### config.mk
export PLATFORM = asap7
export DESIGN_NAME = controle_mem_dados
export DESIGN_NICKNAME = d
export VERILOG_FILES = /design/src/rtl/controle_mem_dados.sv
export SDC_FILE = /design/constraint.sdc
export NUM_CORES = 1
export LEC_CHECK = 0
export BUFFER_PORTS_ARGS = -buffer_cell BUFx2_ASAP7_75t_R
export CAP_MARGIN = 20
export CELL_PAD_IN_SITES_DETAIL_PLACEMENT = 1
export CELL_PAD_IN_SITES_GLOBAL_PLACEMENT = 1
export CORE_UTILIZATION = 38
export CORNER = WC
export CTS_BUF_LIST = BUFx16f_ASAP7_75t_R
export DETAILED_ROUTE_END_ITERATION = 16
export GPL_TIMING_DRIVEN = 0
export PLACE_DENSITY_LB_ADDON = 0.1
export SLEW_MARGIN = 40
export SYNTH_ARGS = -nofsm -noshare
export SYNTH_HDL_FRONTEND = slang
export SYNTH_SLANG_ARGS = --single-unit
### constraint.sdc
# times in ps, capacitances in fF
create_clock -name sinal_clk -period 441 [get_ports sinal_clk]
set_input_delay 88.2 -clock sinal_clk [delete_from_list [all_inputs] [get_ports sinal_clk]]
set_output_delay 88.2 -clock sinal_clk [all_outputs]
set_load 2 [all_outputs]
### src/rtl/controle_mem_dados.sv
// controle_mem_dados
// Load/store sequencer between the RV32I core and the word-addressed data
// memory. It takes one request at a time. Loads are lane-extracted with sign
// or zero extension. SB/SH use a read-modify-write over two memory cycles.
// Misaligned, invalid and out-of-range requests are rejected before any
// memory cycle.
//
// Handshake: the core raises req_valido and holds every req_* stable until
// req_pronto. req_pronto is a single-cycle completion pulse, qualified by
// erro_acesso. The request is taken only in OCIOSO, so req_* changes while
// ocupado=1 have no effect. If req_valido is still high in the OCIOSO cycle
// after CONCLUIR, that cycle accepts a new request.

module controle_mem_dados #(
   parameter int unsigned TAMANHO_PALAVRAS = 256
) (
   input  logic        sinal_clk,
   input  logic        sinal_rst_n,
   input  logic        req_valido,
   input  logic        req_escrita,
   input  logic [2:0]  req_funct3,
   input  logic [31:0] req_endereco,
   input  logic [31:0] req_dado,
   output logic        req_pronto,
   output logic [31:0] resp_dado,
   output logic        erro_acesso,
   output logic        ocupado,
   output logic [31:0] mem_endereco,
   output logic [31:0] mem_dado_saida,
   output logic        mem_habilitar_escrita,
   input  logic [31:0] mem_dado_leitura,
   output logic [2:0]  estado_dbg
);

   // First byte address past the end of data memory
   localparam logic [31:0] LIMITE = 32'(4 * TAMANHO_PALAVRAS);

   typedef enum logic [2:0] {
      OCIOSO      = 3'd0,
      LEITURA     = 3'd1,
      LEITURA_MOD = 3'd2,
      ESCRITA     = 3'd3,
      CONCLUIR    = 3'd4
   } estado_t;

   estado_t     estado_q, estado_d;
   logic [31:0] end_lat_q, end_lat_d;
   logic [2:0]  f3_lat_q, f3_lat_d;
   logic        esc_lat_q, esc_lat_d;
   logic [31:0] dado_lat_q, dado_lat_d;
   logic        erro_q, erro_d;
   logic [31:0] resp_q, resp_d;
   logic [31:0] mescla_q, mescla_d;

   logic        f3_valido;
   logic        desalinhado;
   logic        fora_faixa;
   logic        req_erro;
   logic [7:0]  byte_sel;
   logic [15:0] meia_sel;
   logic [31:0] valor_carga;
   logic [31:0] palavra_mesclada;

   // Checks the live request. It is only used in OCIOSO, where it is latched.
   always_comb begin
      f3_valido   = 1'b0;
      desalinhado = 1'b0;
      if (req_escrita) begin
         f3_valido = (req_funct3 == 3'b000) || (req_funct3 == 3'b001) ||
                     (req_funct3 == 3'b010);
      end else begin
         f3_valido = (req_funct3 == 3'b000) || (req_funct3 == 3'b001) ||
                     (req_funct3 == 3'b010) || (req_funct3 == 3'b100) ||
                     (req_funct3 == 3'b101);
      end
      // The low funct3 bits give the access size for loads and stores alike
      case (req_funct3[1:0])
         2'b01:   desalinhado = req_endereco[0];
         2'b10:   desalinhado = (req_endereco[1:0] != 2'b00);
         default: desalinhado = 1'b0;
      endcase
      fora_faixa = (req_endereco >= LIMITE);
      req_erro   = !f3_valido || desalinhado || fora_faixa;
   end

   // Selects the addressed lane from the memory word and extends it to 32 bits
   always_comb begin
      case (end_lat_q[1:0])
         2'b00:   byte_sel = mem_dado_leitura[7:0];
         2'b01:   byte_sel = mem_dado_leitura[15:8];
         2'b10:   byte_sel = mem_dado_leitura[23:16];
         default: byte_sel = mem_dado_leitura[31:24];
      endcase
      meia_sel = end_lat_q[1] ? mem_dado_leitura[31:16] : mem_dado_leitura[15:0];
      case (f3_lat_q)
         3'b000:  valor_carga = {{24{byte_sel[7]}}, byte_sel};
         3'b001:  valor_carga = {{16{meia_sel[15]}}, meia_sel};
         3'b010:  valor_carga = mem_dado_leitura;
         3'b100:  valor_carga = {24'd0, byte_sel};
         3'b101:  valor_carga = {16'd0, meia_sel};
         default: valor_carga = 32'd0;
      endcase
   end

   // Merges the store data into the current memory word for SB/SH
   always_comb begin
      palavra_mesclada = mem_dado_leitura;
      if (f3_lat_q[0] == 1'b0) begin
         case (end_lat_q[1:0])
            2'b00:   palavra_mesclada[7:0]   = dado_lat_q[7:0];
            2'b01:   palavra_mesclada[15:8]  = dado_lat_q[7:0];
            2'b10:   palavra_mesclada[23:16] = dado_lat_q[7:0];
            default: palavra_mesclada[31:24] = dado_lat_q[7:0];
         endcase
      end else begin
         if (end_lat_q[1]) begin
            palavra_mesclada[31:16] = dado_lat_q[15:0];
         end else begin
            palavra_mesclada[15:0]  = dado_lat_q[15:0];
         end
      end
   end

   // Next-state logic. It latches the request on acceptance and walks the access.
   always_comb begin
      estado_d   = estado_q;
      end_lat_d  = end_lat_q;
      f3_lat_d   = f3_lat_q;
      esc_lat_d  = esc_lat_q;
      dado_lat_d = dado_lat_q;
      erro_d     = erro_q;
      resp_d     = resp_q;
      mescla_d   = mescla_q;
      case (estado_q)
         OCIOSO: begin
            if (req_valido) begin
               end_lat_d  = req_endereco;
               f3_lat_d   = req_funct3;
               esc_lat_d  = req_escrita;
               dado_lat_d = req_dado;
               erro_d     = req_erro;
               resp_d     = 32'd0;
               if (req_erro) begin
                  estado_d = CONCLUIR;
               end else if (!req_escrita) begin
                  estado_d = LEITURA;
               end else if (req_funct3 == 3'b010) begin
                  estado_d = ESCRITA;
               end else begin
                  estado_d = LEITURA_MOD;
               end
            end
         end
         LEITURA: begin
            resp_d   = valor_carga;
            estado_d = CONCLUIR;
         end
         LEITURA_MOD: begin
            mescla_d = palavra_mesclada;
            estado_d = ESCRITA;
         end
         ESCRITA: begin
            estado_d = CONCLUIR;
         end
         CONCLUIR: begin
            estado_d = OCIOSO;
         end
         default: begin
            estado_d = OCIOSO;
         end
      endcase
   end

   // State and latch registers with synchronous active-low reset
   always_ff @(posedge sinal_clk) begin
      if (!sinal_rst_n) begin
         estado_q   <= OCIOSO;
         end_lat_q  <= 32'd0;
         f3_lat_q   <= 3'd0;
         esc_lat_q  <= 1'b0;
         dado_lat_q <= 32'd0;
         erro_q     <= 1'b0;
         resp_q     <= 32'd0;
         mescla_q   <= 32'd0;
      end else begin
         estado_q   <= estado_d;
         end_lat_q  <= end_lat_d;
         f3_lat_q   <= f3_lat_d;
         esc_lat_q  <= esc_lat_d;
         dado_lat_q <= dado_lat_d;
         erro_q     <= erro_d;
         resp_q     <= resp_d;
         mescla_q   <= mescla_d;
      end
   end

   // Outputs are decoded from the registered state. The write enable is also
   // gated by reset, so a reset in ESCRITA suppresses that write.
   assign req_pronto            = (estado_q == CONCLUIR);
   assign erro_acesso           = (estado_q == CONCLUIR) && erro_q;
   assign ocupado               = (estado_q != OCIOSO);
   assign resp_dado             = resp_q;
   assign mem_endereco          = {end_lat_q[31:2], 2'b00};
   assign mem_habilitar_escrita = (estado_q == ESCRITA) && esc_lat_q && sinal_rst_n;
   assign mem_dado_saida        = (estado_q != ESCRITA) ? 32'd0 :
                                  (f3_lat_q == 3'b010) ? dado_lat_q : mescla_q;
   assign estado_dbg            = estado_q;

endmodule

==> results.cfg, run 1 <==
[run_status]
status = complete, but fails checks
violations = negative setup slack

[power_and_ir_drop]
p_sw_uw = 235.3
pwr-share-clk_pct = 43.8
ir_worst_vdd_uv = 3495
p_seq_share_pct = 35.5
p_comb_share_pct = 20.7
p_int_uw = 639.4
power_leakage_nw = 2334
swShare_pct = 26.83
finalPower_uw = 877.0
powerDensity_mw_per_mm2 = 5756

[sta]
hold_violations = 0
clock_skew_ps = 8.544
fmax_ghz = 1.958
post-route-min-period_ps = 510.7
drv_slew = 0
min_period_over_period_pct = 115.8
rsz0062_at_grt = true
slew_headroom_pct = 64.73
tightest_slew_ps = 112.8
setup_violations = 32
setup_ws_ps = -69.71

[synthesis]
ys_ff_latch = 136
yosysTopAreaCell = DFFHQNx1
synthCells = 1040
synthTopCellsByCount = BUFx2 (250), DFFHQNx1 (136), OA211x2 (134)
synth-async-reset-ratio_pct = 0
syn-cell-area_um2 = 120.0
synthTopCellsByArea = DFFHQNx1 (33%), BUFx2 (15%), OA211x2 (13%)
ys_seq_area_share_pct = 33.06
ys_types = 29
ys_warn_count = 1
yosysMostFrequentCell = BUFx2
synth-main-ff-cell = DFFHQNx1
synth_top_area_share_pct = 33.06
syn_area_per_cell_um2 = 0.1154

[grt]
grt_pass1_wl_mm = 5.159
grt_remaining_overflow = 0
grt_usage_pct = 10.79
grt_pass1_vias = 9526
grt_max_degree = 20

[finish]
final_cells = 1408
num_antenna_cells = 0
syn_to_final_growth_pct = 27.02
layout.nets = 1369
drive_gt1_share_pct = 53.99

[floorplan]
core_area_um2 = 310.8
die-area_um2 = 390.7
num_rows = 65
die_y_um = 19.77
initial_core_util_pct = 38.59
ios = 206
die_w_um = 19.77

[worst_setup_path]
required_ps = 353
end_kind = output port
worst-r2r-cell-count = 8
critPathKind = register to output port
r2r_slack_ps = 8
reg2reg_to = resp_dado[30]
cp-start-kind = register
critical_path.max_fanout = 5
cp.arrival_ps = 423
reg2reg_from = f3_lat_q[1]

[worst_hold_path]
hold_depth = 3
hp-class = primary input to register
hold_start = req_escrita
hold_path_end = estado_dbg[1]

[clock_network]
htreeDepth = 4
clock_latency_ps = 86
cts_buffers = 17
cts.sinks = 136
clk_path_buf_depth = 2
cts_tree = done
root_buffer = BUFx16f
cts_hold_buf = 0
clkSlewWorstSetupHoldPaths_ps = 19

[route]
drtIter0Drc = 270
drtPass1Iterations = 4
routed_wirelength_mm = 3.475
route.detailed.drc = 0
antenna_left = 0
viasPerCell = 6.999
vias = 9854
avgRoutedWirePerCell_um = 2.468

[flow_run]
maxCapViolCount = 0

[placed_design]
dp_cells = 1374
place_hpwl_mm = 2.724
port_buffers = 203
gp_congestion = 0.5916
[state kept, by name (all words and copies together) (netlist names)]
signal and count:
f3_lat_q 3, mescla_q 32, esc_lat_q 1, erro_q 1, dado_lat_q 32, estado_dbg 3, resp_dado 32, end_lat_q 32
[layout make-up]
| cell class | instances | area [µm²] |
|---|---|---|
| multi-input combinational | 520 | 54.98 |
| inverter | 114 | 5.118 |
| fill | 2241 | 158.5 |
| clock buffer | 19 | 6.094 |
| timing repair buffer | 234 | 20.43 |
| tap | 130 | 3.791 |
| clock inverter | 12 | 1.473 |
| sequential | 136 | 39.66 |
| buffer | 241 | 20.75 |
| tie | 2 | 0.08748 |
[worst max path at each step]
stage,end,start,cells past startpoint
floorplan,mem_dado_saida[22],f3_lat_q[1],9
global placement,mem_dado_saida[22],f3_lat_q[1],10
detailed placement,mem_dado_saida[22],f3_lat_q[1],10
CTS,mem_dado_saida[15],f3_lat_q[1],9
global route,mem_dado_saida[15],f3_lat_q[1],8
finish,mem_dado_saida[20],f3_lat_q[1],8
[critical path, cell delays in order, from the launching register on]
cell,delay (ps)
DFFHQNx1,83
INVx2,18
AND3x1,41
BUFx6f,34
BUFx12f,31
BUFx12f,27
NAND2x1,11
OA211x2,58
BUFx6f,29
[cell families after synthesis]
group / after synthesis / share of synthesized area, %
buffers and inverters: 383 / 21.39
AO/OA/AOI/OAI: 315 / 30.40
AND/OR/NAND/NOR: 205 / 15.12
flip-flops: 136 / 33.06
other: 1 / 0.03646
[repair_timing]
action | CTS | global route
setup endpoints to repair | 44 | 101
cloned | 2 | 0
pin swaps | 12 | 14
setup buffers | 16 | 14
gates resized for setup | 126 | 21
[layout by cell type, fill, tap and decap left out, types with 19 or more instances in the layout]
cell      Yosys  final
AND2x2       19     19
AND3x1       37     34
AO21x1       83     83
AO221x1      33     33
BUFx16f       0     19
BUFx2       250    384
BUFx3         5     23
BUFx6f       12     56
DFFHQNx1    136    136
INVx1       112    107
NAND2x1     100     99
NOR2x1       37     36
OA211x2     134    134
[metal layers]
| metal | share of wire [%] | global-route usage [%] | vias up | wire length (µm) |
|---|---|---|---|---|
| M1 | - | - | 3848 | - |
| M2 | 39 | 23.79 | 5376 | 1367 |
| M6 | 0 | 0 | 0 | 0 |
| M3 | 48 | 21.74 | 496 | 1678 |
| M4 | 8.3 | 4.058 | 134 | 290 |
| M7 | 0 | 0 | - | 0 |
| M5 | 4.0 | 2.948 | 0 | 138 |
[power by group through the flow]
stage | clock [mW] | sequential, mW | combinational [mW]
after floorplan | 0 | 0.318 | 0.127
after global placement | 0 | 0.319 | 0.168
after detailed placement | 0 | 0.319 | 0.169
after CTS | 0.388 | 0.312 | 0.180
after global routing | 0.398 | 0.312 | 0.190
final | 0.384 | 0.312 | 0.181
[metrics by stage]
step           instance area, µm²  TNS (ps)  hold slack, ps  worst slack [ps]  util, %
2_1_floorplan               120.6         0           110.8            0.2197        -
3_3_place_gp                139.2     -1774           113.7            -57.85    44.78
3_5_place_dp                139.2     -1829           114.9            -59.21    44.78
4_1_cts                     151.1     -2668           65.44            -90.55    48.60
5_1_grt                     152.4     -2527           68.73            -84.13    49.02
6_report                    152.4     -2049           68.64            -69.71    49.02
Power figures use the tool's default switching activity.
==> run 2, diff against run 1 <==
CORE_MARGIN = 1.2   (was unset)
CORE_UTILIZATION = 39   (was 38)
CTS_BUF_LIST = BUFx4_ASAP7_75t_R BUFx8_ASAP7_75t_R   (was BUFx16f_ASAP7_75t_R)
==> run 2 against run 1 <==
Effect of this change: the flow still finishes with violations (negative setup slack); clock skew decreased by 0.87 ps; global-route usage down 0.12 points; power is 15% lower; cell area down 1.3%; sequential power about the same; sequential share of layout area is 0.35 points higher; critical path depth unchanged; via count up 0.73%; clock-buffer cell count grew 5; core utilization is 0.72 points higher; largest cell class unchanged.
==> results.cfg, run 2 (same netlist as run 1, synthesis figures left out) <==
[run_status]
violations = negative setup slack
status = complete, but fails checks

[sta]
hold_violations = 0
setup_ws_ps = -116.4
post-route-min-period_ps = 557.4
fmax_ghz = 1.794
rsz0062_at_grt = true
tightest_slew_ps = 122.0
setup_violations = 38
drv_slew = 0
fin_setup_tns_ps = -3642
slew_headroom_pct = 61.88
min_period_over_period_pct = 126.4
clock_skew_ps = 7.673

[finish]
drive_gt1_share_pct = 54.69
final_cell_mix = BUFx2 (373), DFFHQNx1 (136), OA211x2 (134)
syn_to_final_growth_pct = 25.35
final_common_cell = BUFx2
nFillCells = 2180
num_antenna_cells = 0
layout.nets = 1371

[clock_network]
clkSlewWorstSetupHoldPaths_ps = 24
cts_tree = done
clock_latency_ps = 119
cts.sinks = 136
cts_buffers = 17
root_buffer = BUFx4
cts_hold_buf = 0
clk_path_buf_depth = 2
htreeDepth = 4

[floorplan]
die-area_um2 = 397.5
ios = 206
initial_core_util_pct = 39.68
num_rows = 64
die_w_um = 19.94
die_y_um = 19.94
core_area_um2 = 302.3

[grt]
grt_usage_pct = 10.67
grt_pass1_vias = 9629
grt_max_degree = 17
grt_remaining_overflow = 0
grt_pass1_wl_mm = 5.155

[placed_design]
place_ws_ps = -60.94
gp_congestion = 0.5760
port_buffers = 203
place_hpwl_mm = 2.743

[worst_setup_path]
end_kind = output port
critical_path.max_fanout = 5
critPathKind = register to output port
required_ps = 353
cp-start-kind = register
cp.arrival_ps = 469

[worst_hold_path]
hp-class = primary input to register

[flow_run]
maxCapViolCount = 0

[route]
route.detailed.drc = 0
avgRoutedWirePerCell_um = 2.508
drtPass1Iterations = 4
drtIter0Drc = 259
antenna_left = 0
routed_wirelength_mm = 3.531
viasPerCell = 7.050
vias = 9926

[power_and_ir_drop]
power_leakage_nw = 2278
powerDensity_mw_per_mm2 = 4934
ir_worst_vdd_uv = 1805
## run 2: cell types whose count changed in the layout (fill, tap and decap cells not counted), moves of 5 or more
cell     previous run  this run
BUFx16f            19         0
BUFx8               0        19
BUFx2             384       373
BUFx3              23        29
BUFx4               0         6
BUFx6f             56        61
INVx2               9         4
## run 2: cell type report
type | count | area, µm² | share of cell area (%)
multi-input cells | 520 | 55.54 | 36.93
flip-flops and latches | 136 | 39.66 | 26.37
repair buffers | 242 | 21.56 | 14.34
plain buffers | 235 | 20.28 | 13.49
inverters | 114 | 5.147 | 3.423
clock buffers | 24 | 3.835 | 2.550
well taps | 128 | 3.732 | 2.482
clock inverters | 7 | 0.5395 | 0.3587
tie cells | 2 | 0.08748 | 0.05817
## run 2: power by group
| part | total (mW) | internal [mW] | switching [mW] |
|---|---|---|---|
| clock network | 0.246 | 0.135 | 0.111 |
| logic | 0.187 | 0.0985 | 0.0864 |
| registers | 0.310 | 0.302 | 0.00760 |
| total | 0.742 | 0.535 | 0.205 |
## run 2: timing repair
| item | 4_1_cts | 5_1_grt |
|---|---|---|
| cloned | 2 | 3 |
| resized for setup | 128 | 66 |
| setup buffers | 20 | 16 |
| pin swaps | 15 | 20 |
| endpoints found under the setup margin | 48 | 116 |
| endpoints found under the hold margin | 0 | 0 |
## run 2: path summary, 6_finish.rpt
kind	start	endpoint	slack (ps)	depth (start not counted)
hold / removal	req_escrita	estado_dbg[1]	29	3
setup reg to reg	estado_dbg[0]	end_lat_q[23]	-11	11
hold reg to reg	mescla_q[14]	mescla_q[14]	114	3
setup / recovery	f3_lat_q[1]	mem_dado_saida[5]	-116	8
## run 2: per-layer routing
layer	wire (µm)	up-vias	share of wire, %	GRT usage [%]
M4	368	157	10	4.245
M2	1328	5360	38	23.22
M6	0	0	0	0
M7	0	-	0	0
M3	1662	557	47	21.18
M5	171	0	4.8	3.381
M1	-	3852	-	-
## run 2: critical path, cell delays in order (launching register included)
cell and delay [ps]:
DFFHQNx1 93, INVx3 17, AND3x1 41, BUFx6f 34
BUFx12f 31, BUFx12f 29, NAND2x1 11, OA211x2 58
BUFx6f 30
## run 2: through the flow
step	area (µm²)	utilization (%)	total power, mW	hold slack (ps)	cells
final	150.4	49.74	0.7420	29.17	1408
after global routing	150.4	49.74	0.7645	23.10	1408
after CTS	147.6	48.82	0.7373	24.88	1399
after detailed placement	139.2	46.03	0.4882	113.3	1372
after global placement	139.2	46.03	0.4875	113.3	1372
after floorplan	120.6	-	0.4449	110.8	1041
